--- config.mk ---
export PLATFORM = asap7
export DESIGN_NAME = fill_rect_cmd_decode_engine
export DESIGN_NICKNAME = d
export VERILOG_FILES = /design/src/rtl/fill_rect_cmd_decode_engine.sv
export SDC_FILE = /design/constraint.sdc
export NUM_CORES = 1
export LEC_CHECK = 0
export ABC_CLOCK_PERIOD_IN_PS = 550
export BUFFER_PORTS_ARGS = -buffer_cell BUFx2_ASAP7_75t_R
export CORE_MARGIN = 2.5
export CORE_UTILIZATION = 51
export CORNER = BC
export CTS_BUF_LIST = BUFx16f_ASAP7_75t_R
export CTS_CLUSTER_DIAMETER = 5
export CTS_CLUSTER_SIZE = 10
export DETAILED_ROUTE_END_ITERATION = 16
export PLACE_DENSITY = 0.8
export SETUP_SLACK_MARGIN = 50.0
export SKIP_CTS_REPAIR_TIMING = 1
export SLEW_MARGIN = 10
export SYNTH_ARGS = -nofsm -noshare
export SYNTH_HDL_FRONTEND = slang
export SYNTH_SLANG_ARGS = --single-unit
--- constraint.sdc ---
# times in ps, capacitances in fF
create_clock -name clk -period 550 [get_ports clk]
set_clock_uncertainty 20 [all_clocks]
set_input_delay 110 -clock clk [delete_from_list [all_inputs] [get_ports clk]]
set_output_delay 110 -clock clk [all_outputs]
set_load 0.5 [all_outputs]
--- src/rtl/fill_rect_cmd_decode_engine.sv ---
// fill_rect_cmd_decode_engine
//   Front end of the fill-rect data generator. Assembles 3-word FILL_RECT
//   commands, clips them to the screen, computes the first frame-buffer word
//   address and hands the result to the generator over rts/rtr.
//   Output fields are double-buffered. They change only on the hand-over edge,
//   so the generator can keep reading colours while it draws.
// Ports
//   clk, rst_         clock, asynchronous active-low reset
//   cmd_in_data/rts   command word stream in
//   cmd_in_rtr        ready for a command word (registered)
//   out_rts           command valid to the generator
//   in_rtr            generator ready
//   init_addr         first word address of the rectangle
//   cmd_data_hgt/wid  clipped rectangle size
//   cmd_data_r/g/bval colour
//   cmd_err           one-cycle pulse when a command is dropped
//   cmd_count         commands handed over, wraps 255->0
module fill_rect_cmd_decode_engine #(
    parameter logic [3:0]  OPCODE_FILL = 4'h1,
    parameter int          SCREEN_W    = 640,
    parameter int          SCREEN_H    = 272,
    parameter int          ROW_STRIDE  = 240,
    parameter logic [15:0] BASE_ADDR   = 16'h0
) (
    input  logic        clk,
    input  logic        rst_,
    input  logic [31:0] cmd_in_data,
    input  logic        cmd_in_rts,
    output logic        cmd_in_rtr,
    output logic        out_rts,
    input  logic        in_rtr,
    output logic [15:0] init_addr,
    output logic [15:0] cmd_data_hgt,
    output logic [15:0] cmd_data_wid,
    output logic [3:0]  cmd_data_rval,
    output logic [3:0]  cmd_data_gval,
    output logic [3:0]  cmd_data_bval,
    output logic        cmd_err,
    output logic [7:0]  cmd_count
);

    typedef enum logic [2:0] {IDLE, W0, W1, W2, CALC, PEND} state_t;

    localparam logic [16:0] SW17 = 17'(SCREEN_W);
    localparam logic [16:0] SH17 = 17'(SCREEN_H);
    localparam logic [15:0] SW16 = 16'(SCREEN_W);
    localparam logic [15:0] SH16 = 16'(SCREEN_H);
    localparam logic [15:0] RS16 = 16'(ROW_STRIDE);

    state_t      state;
    logic        valid;

    // Staging for the command being assembled. Only x[11:3] is kept because
    // x is always rounded down to an 8-pixel boundary.
    logic [8:0]  stg_xh;
    logic [11:0] stg_y;
    logic [15:0] stg_wid, stg_hgt;
    logic [11:0] stg_rgb;

    // Staging for the computed result waiting in PEND
    logic [15:0] res_addr, res_wid, res_hgt;
    logic [11:0] res_rgb;

    logic        xfer;
    logic [11:0] xa;
    logic [16:0] x_end, y_end;
    logic        drop;
    logic [15:0] wid_c, hgt_c, addr_c;

    assign xfer = cmd_in_rts & cmd_in_rtr;

    // The generator captures in_rts in any idle cycle, so out_rts must never
    // be raised while in_rtr is low.
    assign out_rts = (state == PEND) & valid & in_rtr;

    // Clip and address math. The 17-bit ends prevent the sums from wrapping.
    always_comb begin
        xa     = {stg_xh, 3'b000};
        x_end  = {5'b0, xa} + {1'b0, stg_wid};
        y_end  = {5'b0, stg_y} + {1'b0, stg_hgt};
        drop   = (stg_wid == 16'd0) | (stg_hgt == 16'd0) |
                 ({5'b0, xa} >= SW17) | ({5'b0, stg_y} >= SH17);
        // When drop is 0, xa < SCREEN_W and y < SCREEN_H, so the
        // subtractions cannot underflow.
        wid_c  = (x_end > SW17) ? (SW16 - {4'b0, xa})    : stg_wid;
        hgt_c  = (y_end > SH17) ? (SH16 - {4'b0, stg_y}) : stg_hgt;
        addr_c = BASE_ADDR + {4'b0, stg_y} * RS16 + {7'b0, stg_xh} * 16'd3;
    end

    always_ff @(posedge clk or negedge rst_) begin
        if (!rst_) begin
            state         <= IDLE;
            valid         <= 1'b0;
            cmd_in_rtr    <= 1'b0;
            cmd_err       <= 1'b0;
            cmd_count     <= 8'd0;
            stg_xh        <= '0;
            stg_y         <= '0;
            stg_wid       <= '0;
            stg_hgt       <= '0;
            stg_rgb       <= '0;
            res_addr      <= '0;
            res_wid       <= '0;
            res_hgt       <= '0;
            res_rgb       <= '0;
            init_addr     <= '0;
            cmd_data_hgt  <= '0;
            cmd_data_wid  <= '0;
            cmd_data_rval <= '0;
            cmd_data_gval <= '0;
            cmd_data_bval <= '0;
        end else begin
            cmd_err <= 1'b0;
            case (state)
                IDLE: begin
                    state      <= W0;
                    cmd_in_rtr <= 1'b1;
                end
                W0: if (xfer) begin
                    // A word with the wrong opcode is discarded on its own.
                    // The next word is parsed as word0 again.
                    if (cmd_in_data[31:28] != OPCODE_FILL) begin
                        cmd_err <= 1'b1;
                    end else begin
                        stg_xh <= cmd_in_data[11:3];
                        stg_y  <= cmd_in_data[23:12];
                        state  <= W1;
                    end
                end
                W1: if (xfer) begin
                    stg_hgt <= cmd_in_data[31:16];
                    stg_wid <= cmd_in_data[15:0];
                    state   <= W2;
                end
                W2: if (xfer) begin
                    stg_rgb    <= cmd_in_data[11:0];
                    state      <= CALC;
                    cmd_in_rtr <= 1'b0;
                end
                CALC: begin
                    if (drop) begin
                        cmd_err    <= 1'b1;
                        valid      <= 1'b0;
                        state      <= W0;
                        cmd_in_rtr <= 1'b1;
                    end else begin
                        res_addr <= addr_c;
                        res_wid  <= wid_c;
                        res_hgt  <= hgt_c;
                        res_rgb  <= stg_rgb;
                        valid    <= 1'b1;
                        state    <= PEND;
                    end
                end
                PEND: if (out_rts) begin
                    init_addr     <= res_addr;
                    cmd_data_hgt  <= res_hgt;
                    cmd_data_wid  <= res_wid;
                    cmd_data_rval <= res_rgb[11:8];
                    cmd_data_gval <= res_rgb[7:4];
                    cmd_data_bval <= res_rgb[3:0];
                    cmd_count     <= cmd_count + 8'd1;
                    valid         <= 1'b0;
                    state         <= W0;
                    cmd_in_rtr    <= 1'b1;
                end
                default: begin
                    state      <= IDLE;
                    cmd_in_rtr <= 1'b0;
                end
            endcase
        end
    end

endmodule

==> results.json, run 1 <==
{
  "tritoncts": "done",
  "crit_buf_inv": 3,
  "core_um2": 302.3,
  "r2r_start": "stg_y[2]$_DFFE_PN0P_",
  "grt_pass1_wl_mm": 4.680,
  "setup_viol": 0,
  "wl_m3_mm": 1.425,
  "ys_types": 38,
  "initial_core_util_pct": 51.99,
  "power.density_nw_per_um2": 5095,
  "drt_iter0_markers": 214,
  "nNetsFinal": 1377,
  "p_int_mw": 0.6491,
  "worstReg2RegEnd": "res_addr[14]$_DFFE_PN0P_",
  "seqPwrFrac_pct": 36.2,
  "yosysMostFrequentCell": "DFFASRHQNx1",
  "antenna_cells": 0,
  "min_path_cells": 1,
  "fillCellCount": 1538,
  "crit_arrival_ps": 492,
  "die_area_um2": 508.7,
  "routabilityCongestion": 0.5635,
  "wl_mm": 2.955,
  "drt-wirelength-per-cell_um": 2.028,
  "regArea_um2": 70.89,
  "dp_hpwl_mm": 2.182,
  "finalCritPeriodShare_pct": 87.50,
  "status": "completed",
  "drt-vias-per-instance": 6.784,
  "cts_buffers": 17,
  "r2r_cells": 13,
  "synth_top_area_share_pct": 45.10,
  "path_clk_slew_ps": 14,
  "cp_slowest_cell": "FAx1",
  "first_global_vias": 8884,
  "synth_area_um2": 157.2,
  "drive_gt1_share_pct": 32.81,
  "fin_tns_setup_ps": 0,
  "critPathTopFamily": "adder cells",
  "clkPwrFrac_pct": 60.4,
  "min_path_type": "flop to flop",
  "postLayoutCellArea_um2": 181.6,
  "start_kind": "flop",
  "top_layer_used": "M5",
  "worstSetupEndpointType": "flop",
  "htreeDepth": 4,
  "netlist_instances": 1060,
  "clock_sinks": 187,
  "wl_m4_um": 271,
  "rsz0062_at_grt": "no",
  "crit_path_frequent_cell": "FAx1",
  "layout_min_cycle_time_ps": 481.2,
  "yosysWarningCount": 1,
  "synth_ff_type": "DFFASRHQNx1",
  "cp.required_ps": 561,
  "num_vias": 9884,
  "r2r_setup_slack_ps": 69,
  "finalMaxSlewViolations": 0,
  "syn_area_per_cell_um2": 0.1483,
  "hold_path_end": "res_rgb[6]$_DFFE_PN0P_",
  "hold_ws_ps": 20.77,
  "grtUsageTotal_pct": 6.995,
  "setup_ws_ps": 68.75,
  "die_width_um": 22.56,
  "maxCapViolCount": 0,
  "io_buffers": 106,
  "m2Wirelength_mm": 1.177,
  "min-delay-start": "res_rgb[6]$_DFFE_PN0P_",
  "clockBufferDepth": 2,
  "p_total_mw": 0.9254,
  "maxSlewHeadroom_pct": 12.91,
  "area_growth_pct": 15.56,
  "worst_pin_slew_ps": 278.7,
  "critPathMaxFanout": 15,
  "ios": 107,
  "dr.pass1.iters": 4,
  "final_antenna_net_count": 0,
  "ys_seq_area_share_pct": 45.10,
  "placed_area_um2": 172.6,
  "overflow": 0,
  "die_y_um": 22.56,
  "synthArstFlopShare_pct": 100.0,
  "yosysTopAreaCell": "DFFASRHQNx1",
  "grt_max_degree": 112,
  "clk_latency_ps": 51,
  "synth.top_cells.by_count": "DFFASRHQNx1 (187), INVx1 (119), NAND2x1 (102)",
  "crit_chain": "BUFx3 > INVx1 > FAx1 > INVx1 > FAx1 > XNOR2x2 > FAx1 > MAJx2 > AND3x1 > AO32x1 > AND4x1 > XNOR2x2 > AOI21x1",
  "ir_drop_mv": 3.546,
  "drc": 0,
  "max_clock_freq_ghz": 2.078,
  "ys_seq_elements": 187,
  "pwr-share-comb_pct": 3.3,
  "swShare_pct": 29.84,
  "criticalPathCategory": "flop to flop",
  "leakage_nw": 106.8,
  "hold_viol_final": 0,
  "synthTopCellsByArea": "DFFASRHQNx1 (45%), NAND2x1 (5.7%), XNOR2x2 (5.5%)",
  "multi_input_area_um2": 75.66,
  "place_ws_ps": 68.37,
  "cpPeakStageDelay_ps": 62,
  "rows": 64,
  "crit_start": "stg_y[2]$_DFFE_PN0P_",
  "power_switching_mw": 0.2762,
  "cts_root_buf": "BUFx16f"
}
worst register-to-register path: cells and delay by family (launching register included):
family / cells / stage delay, ps
xor+xnor: 2 / 64
compound gates: 2 / 36
simple gates: 2 / 51
flops: 1 / 40
buf+inv: 3 / 60
fa+ha+maj: 4 / 191
registers in the layout, indices dropped and copies added, names as in the netlist, 13 cells and up:
register      flops
cmd_data_hgt     13
cmd_data_wid     13
init_addr        16
res_addr         16
res_hgt          13
res_wid          13
stg_hgt          16
stg_wid          16
power by group through the flow:
stage,Sequential [mW],Combinational (mW),Clock [mW]
2_1_floorplan,0.343,0.0120,0
3_3_place_gp,0.343,0.0302,0
3_5_place_dp,0.343,0.0304,0
4_1_cts,0.335,0.0304,0.565
5_1_grt,0.335,0.0334,0.580
6_report,0.335,0.0308,0.559
cells by family after synthesis:
family,synth area share (%)
AOI/OAI and AO/OA,17.99
xor gates and xnor gates,7.152
adders and majority gates,5.000
buffers and inverters,6.753
DFF,45.10
other,0.02783
and+or+nand+nor,17.98
layout make-up:
class	count	share of cell area, %
Multi-Input combinational cell	683	41.66
Sequential cell	187	39.03
Timing Repair Buffer	121	5.025
Clock inverter	15	1.846
Tie cell	187	4.503
Inverter	119	2.882
Clock buffer	17	3.002
Tap cell	128	2.055
cell usage in the layout (no fill, tap or decap), types with 5 or more instances in the layout:
cell	n
AOI21x1	24
OR3x1	19
DFFASRHQNx1	187
XNOR2x2	54
OR4x1	9
AND5x1	9
INVx5	5
FAx1	25
NAND2x1	102
BUFx2	105
MAJx2	21
AND3x1	17
AND2x2	50
AND4x1	8
OR2x2	17
XOR2x2	15
AO21x1	81
AO31x2	11
TIEHIx1	187
OA211x2	18
OAI21x1	14
OA21x2	81
NOR2x1	78
INVx1	118
BUFx16f	17
CKINVDCx6p67	5
BUFx3	14
metal layers:
layer	vias up	global-route usage, %
M7	-	0
M6	0	0
M5	0	1.742
M4	65	2.162
M3	496	13.54
M2	5609	16.70
M1	3714	-
stage by stage:
stage / util [%] / cells
after floorplan: - / 1246
after global placement: 57.07 / 1422
after detailed placement: 57.07 / 1422
after CTS: 59.99 / 1454
after global routing: 60.07 / 1457
final: 60.07 / 1457
worst max-delay path by stage:
stage | endpoint | cells past startpoint
2_1_floorplan | res_addr[14]$_DFFE_PN0P_ | 13
3_3_place_gp | res_addr[14]$_DFFE_PN0P_ | 12
3_5_place_dp | res_addr[14]$_DFFE_PN0P_ | 12
4_1_cts | res_addr[14]$_DFFE_PN0P_ | 12
5_1_grt | res_addr[14]$_DFFE_PN0P_ | 13
6_report | res_addr[14]$_DFFE_PN0P_ | 13
Note: power is estimated with default switching activity, not from simulation.
==> run 2: changes to the inputs <==
--- a/config.mk
+++ b/config.mk
@@ -6,11 +6,11 @@
 export NUM_CORES = 1
 export LEC_CHECK = 0
 export ABC_CLOCK_PERIOD_IN_PS = 550
-export BUFFER_PORTS_ARGS = -buffer_cell BUFx2_ASAP7_75t_R
+export BUFFER_PORTS_ARGS = -buffer_cell BUFx4_ASAP7_75t_R
 export CORE_MARGIN = 2.5
 export CORE_UTILIZATION = 51
 export CORNER = BC
-export CTS_BUF_LIST = BUFx16f_ASAP7_75t_R
+export CTS_BUF_LIST = BUFx8_ASAP7_75t_R BUFx16f_ASAP7_75t_R
 export CTS_CLUSTER_DIAMETER = 5
 export CTS_CLUSTER_SIZE = 10
 export DETAILED_ROUTE_END_ITERATION = 16
==> run 2 against run 1 <==
Against the previous run: sequential share of layout area is 0.36 points lower; first-iteration DRC count is 31% higher; sequential cell count stayed put; sequential power hardly changed; combinational power is 14% higher; critical endpoint unchanged; largest cell class unchanged; highest routed layer unchanged.
==> results.json, run 2 (synthesis gave the netlist of run 1 again) <==
{
  "wl_m4_um": 284,
  "power.density_nw_per_um2": 4883,
  "drt-wirelength-per-cell_um": 1.983,
  "grtUsageTotal_pct": 6.911,
  "cts_root_buf": "BUFx8",
  "r2r_setup_slack_ps": 75,
  "core_um2": 302.3,
  "rsz0062_at_grt": "no",
  "critPathMaxFanout": 16,
  "ios": 107,
  "die_width_um": 22.56,
  "drt-vias-per-instance": 6.765,
  "wl_m3_mm": 1.387,
  "dr.pass1.iters": 4,
  "overflow": 0,
  "nNetsFinal": 1377,
  "min_path_type": "flop to flop",
  "worstReg2RegEnd": "res_addr[14]$_DFFE_PN0P_",
  "area_growth_pct": 16.63,
  "leakage_nw": 110.6,
  "htreeDepth": 4,
  "r2r_cells": 13,
  "grt_max_degree": 112,
  "finalMaxSlewViolations": 0,
  "hold_viol_final": 0,
  "start_kind": "flop",
  "cpPeakStageDelay_ps": 63,
  "maxCapViolCount": 0,
  "crit_chain": "BUFx3 > INVx1 > FAx1 > INVx1 > FAx1 > XNOR2x2 > FAx1 > MAJx2 > AND3x1 > AO32x1 > AND4x1 > XNOR2x2 > AOI21x1",
  "maxSlewHeadroom_pct": 33.28,
  "final_cell_mix": "DFFASRHQNx1 (187), TIEHIx1 (187), INVx1 (120)",
  "crit_path_frequent_cell": "FAx1",
  "initial_core_util_pct": 51.99,
  "criticalPathCategory": "flop to flop",
  "clk_latency_ps": 65,
  "num_vias": 9857,
  "final_antenna_net_count": 0,
  "layout_min_cycle_time_ps": 475.3,
  "drive_gt1_share_pct": 32.66,
  "wl_mm": 2.889,
  "io_buffers": 106,
  "r2r_start": "stg_y[1]$_DFFE_PN0P_",
  "routabilityCongestion": 0.5630,
  "crit_start": "stg_y[1]$_DFFE_PN0P_",
  "fin_tns_setup_ps": 0,
  "crit_arrival_ps": 499,
  "tritoncts": "done",
  "regArea_um2": 70.89,
  "first_global_vias": 8847,
  "die_y_um": 22.56,
  "drc": 0,
  "setup_viol": 0,
  "max_clock_freq_ghz": 2.104,
  "clockBufferDepth": 2,
  "drt_iter0_markers": 281,
  "worstSetupEndpointType": "flop",
  "ir_drop_mv": 3.209,
  "cp_slowest_cell": "FAx1",
  "grt_pass1_wl_mm": 4.623,
  "status": "completed",
  "dp_hpwl_mm": 2.154,
  "worst_pin_slew_ps": 213.5,
  "cp.required_ps": 573,
  "final_core_util_pct": 60.63,
  "p_total_mw": 0.8952,
  "path_clk_slew_ps": 12,
  "cts_buffers": 17,
  "finalCritPeriodShare_pct": 86.41,
  "rows": 64,
  "min-delay-start": "res_addr[12]$_DFFE_PN0P_",
  "endpoint": "res_addr[14]$_DFFE_PN0P_",
  "fillCellCount": 1495,
  "clock_sinks": 187,
  "m2Wirelength_mm": 1.140,
  "multi_input_area_um2": 75.66,
  "die_area_um2": 508.7,
  "antenna_cells": 0
}
[run 2: worst min path at each step]
stage                                     to  slack [ps]  depth (start not counted)
global route        res_addr[12]$_DFFE_PN0P_          21                          1
CTS                 res_addr[12]$_DFFE_PN0P_          20                          1
global placement    res_addr[12]$_DFFE_PN0P_          20                          1
detailed placement  res_addr[12]$_DFFE_PN0P_          20                          1
floorplan           res_addr[12]$_DFFE_PN0P_          18                          1
finish              res_addr[12]$_DFFE_PN0P_          20                          1
[run 2: worst max-delay path, delay by kind of cell (launching register included)]
family                     cells  cell delay [ps]
AOI/OAI and AO/OA              2               37
xor gates and xnor gates       2               63
adders and majority gates      4              189
buffers and inverters          3               57
DFF                            1               39
and+or+nand+nor                2               50
[run 2: area by class of cell]
class	count	share of cell area [%]
multi-input cells	683	41.27
flip-flops and latches	187	38.67
clock inverters	14	0.8749
tie cells	187	4.462
well taps	128	2.036
repair buffers	121	6.840
inverters	119	2.855
clock buffers	18	2.991
[run 2: stage by stage]
step,setup slack (ps),hold slack [ps],area [um^2],cells
after floorplan,66.01,18.18,165.3,1246
after global placement,78.61,19.69,175.7,1422
after detailed placement,69.73,20.02,175.7,1422
after CTS,63.50,20.18,182.8,1454
after global routing,61.35,21.24,183.3,1457
final,74.72,20.41,183.3,1457
[run 2: routing by layer]
layer / vias to the layer above / share of wire [%] / GRT usage (%)
M3: 514 / 48 / 13.18
M6: 0 / 0 / 0
M4: 65 / 9.8 / 2.177
M2: 5568 / 39 / 16.71
M5: 0 / 2.6 / 1.703
M7: - / 0 / 0
M1: 3710 / - / -
[run 2: power breakdown]
part | internal (mW) | total (mW) | leakage [nW] | switching, mW
clock | 0.302 | 0.525 | 6.38 | 0.223
combinational | 0.00938 | 0.0350 | 83.5 | 0.0256
sequential | 0.335 | 0.335 | 20.7 | 0
==> run 3: changes to the inputs <==
--- a/config.mk
+++ b/config.mk
@@ -5,7 +5,7 @@
 export SDC_FILE = /design/constraint.sdc
 export NUM_CORES = 1
 export LEC_CHECK = 0
-export ABC_CLOCK_PERIOD_IN_PS = 550
+export ABC_CLOCK_PERIOD_IN_PS = 455
 export BUFFER_PORTS_ARGS = -buffer_cell BUFx4_ASAP7_75t_R
 export CORE_MARGIN = 2.5
 export CORE_UTILIZATION = 51
==> constraint.sdc (replaced) <==
# times in ps, capacitances in fF
create_clock -name clk -period 455 [get_ports clk]
set_clock_uncertainty 20 [all_clocks]
set_input_delay 91 -clock clk [delete_from_list [all_inputs] [get_ports clk]]
set_output_delay 91 -clock clk [all_outputs]
set_load 0.5 [all_outputs]
==> run 3 against run 2 <==
Against the previous run: routed wire length grew 4.2%; setup slack worse by 34 ps; via count increased by 3.6%; final cell count up 2.9%; power is 20% higher; largest cell class unchanged; sequential power is 21% higher; combinational power up 18%; sequential cell count is the same; core utilization rose by 1.5 points; die area is the same; clock-buffer cell count is 1 lower; highest routed layer unchanged.
==> results.json, run 3 (synthesis gave the netlist of run 1 again) <==
{
  "status": "completed",
  "leakage_nw": 117.3,
  "die_width_um": 22.56,
  "htreeDepth": 4,
  "crit_start": "stg_y[3]$_DFFE_PN0P_",
  "core_um2": 302.3,
  "min_path_type": "flop to flop",
  "num_vias": 10210,
  "antenna_cells": 0,
  "worst_pin_slew_ps": 186.8,
  "grt_pass1_wl_mm": 4.670,
  "wl_mm": 3.010,
  "nNetsFinal": 1419,
  "start_kind": "flop",
  "drive_gt1_share_pct": 35.67,
  "drc": 0,
  "finalCritPeriodShare_pct": 91.03,
  "final_core_util_pct": 62.18,
  "max_clock_freq_ghz": 2.414,
  "first_global_vias": 8856,
  "final_cell_mix": "DFFASRHQNx1 (187), TIEHIx1 (187), INVx1 (117)",
  "area_growth_pct": 19.61,
  "grt_max_degree": 88,
  "die_area_um2": 508.7,
  "p_int_mw": 0.7696,
  "critPathMaxFanout": 4,
  "maxCapViolCount": 0,
  "cts_root_buf": "BUFx8",
  "worstReg2RegEnd": "res_addr[14]$_DFFE_PN0P_",
  "maxSlewHeadroom_pct": 41.62,
  "clkPwrFrac_pct": 58.4,
  "io_buffers": 106,
  "dp_hpwl_mm": 2.232,
  "clock_sinks": 187,
  "rsz0062_at_grt": "yes",
  "worstSetupEndpointType": "flop",
  "r2r_start": "stg_y[3]$_DFFE_PN0P_",
  "ios": 107,
  "final_antenna_net_count": 0,
  "finalMaxSlewViolations": 0,
  "pwr-share-comb_pct": 3.8,
  "dr.pass1.iters": 4,
  "r2r_cells": 15,
  "drt-vias-per-instance": 6.812,
  "drt_iter0_markers": 231,
  "endpoint": "res_addr[14]$_DFFE_PN0P_",
  "cp.required_ps": 477,
  "clk_latency_ps": 62,
  "die_y_um": 22.56,
  "initial_core_util_pct": 51.99,
  "clockBufferDepth": 2,
  "power.density_nw_per_um2": 5707,
  "seqPwrFrac_pct": 37.8,
  "ir_drop_mv": 4.114,
  "rows": 64,
  "cts_buffers": 17,
  "hold_viol_final": 0,
  "setup_viol": 0,
  "power_switching_mw": 0.3032,
  "routabilityCongestion": 0.5713,
  "crit_arrival_ps": 437,
  "r2r_setup_slack_ps": 41,
  "grtUsageTotal_pct": 7.027,
  "path_clk_slew_ps": 11,
  "overflow": 0,
  "criticalPathCategory": "flop to flop",
  "layout_min_cycle_time_ps": 414.2,
  "drt-wirelength-per-cell_um": 2.008,
  "tritoncts": "done",
  "swShare_pct": 28.26,
  "hold_ws_ps": 19.60,
  "min_path_cells": 1
}
==> run 3: cell count changes in the layout (fill, tap and decap cells not counted), moves of 2 or more <==
cell     delta
NOR2x2      +3
INVx5       +3
INVx4       -2
NAND2x1     -2
AND2x4      +2
NAND2x2     +2
AND2x2      -2
INVx2       +3
BUFx3      +31
BUFx6f     +11
INVx1       -3
NOR2x1      -3
==> run 3: layout make-up <==
class / count / area, um^2
Fill cell: 1535 / 114.3
Multi-Input combinational cell: 683 / 76.25
Sequential cell: 187 / 70.89
Timing Repair Buffer: 163 / 16.65
Tie cell: 187 / 8.179
Inverter: 119 / 5.336
Clock buffer: 17 / 5.307
Tap cell: 128 / 3.732
Clock inverter: 15 / 1.648
==> run 3: power by group through the flow <==
stage	Sequential [mW]	Clock (mW)	Combinational, mW
3_3_place_gp	0.415	0	0.0407
4_1_cts	0.406	0.631	0.0411
3_5_place_dp	0.415	0	0.0411
6_report	0.405	0.626	0.0413
5_1_grt	0.405	0.649	0.0447
2_1_floorplan	0.415	0	0.0145
==> run 3: critical path: stages (launching register included) <==
cell,delay [ps]
DFFASRHQNx1,54
INVx5,10
FAx1,28
INVx1,12
FAx1,46
BUFx3,20
BUFx3,13
AO211x2,16
AO21x2,21
OA211x2,27
OR3x1,25
OAI21x1,11
XNOR2x2,25
AND4x2,31
XNOR2x2,27
AOI21x1,8
==> run 3: through the flow <==
step	TNS [ps]	cells	cell area, um^2	setup slack [ps]	power, mW
4_1_cts	-6.438	1468	184.5	-6.155	1.077
3_3_place_gp	0	1436	177.6	9.023	0.4555
3_5_place_dp	-0.5899	1436	177.6	-0.5899	0.4558
6_report	0	1499	188.0	40.80	1.073
5_1_grt	0	1499	188.0	35.62	1.099
2_1_floorplan	0	1246	166.1	1.935	0.4290
==> run 3: worst min path at each step <==
stage,startpoint,to,slack [ps]
after floorplan,res_wid[0]$_DFFE_PN0P_,res_wid[0]$_DFFE_PN0P_,18
after global placement,res_addr[12]$_DFFE_PN0P_,res_addr[12]$_DFFE_PN0P_,20
after detailed placement,res_addr[12]$_DFFE_PN0P_,res_addr[12]$_DFFE_PN0P_,20
after CTS,res_addr[12]$_DFFE_PN0P_,res_addr[12]$_DFFE_PN0P_,20
after global routing,res_addr[12]$_DFFE_PN0P_,res_addr[12]$_DFFE_PN0P_,21
final,res_addr[12]$_DFFE_PN0P_,res_addr[12]$_DFFE_PN0P_,20
==> run 3: metal layers <==
layer | GRT usage [%] | part of all wire, % | routed length (um)
M7 | 0 | 0 | 0
M6 | 0 | 0 | 0
M5 | 1.962 | 2.8 | 84
M4 | 1.910 | 9.6 | 289
M3 | 13.27 | 48 | 1451
M2 | 17.22 | 39 | 1183
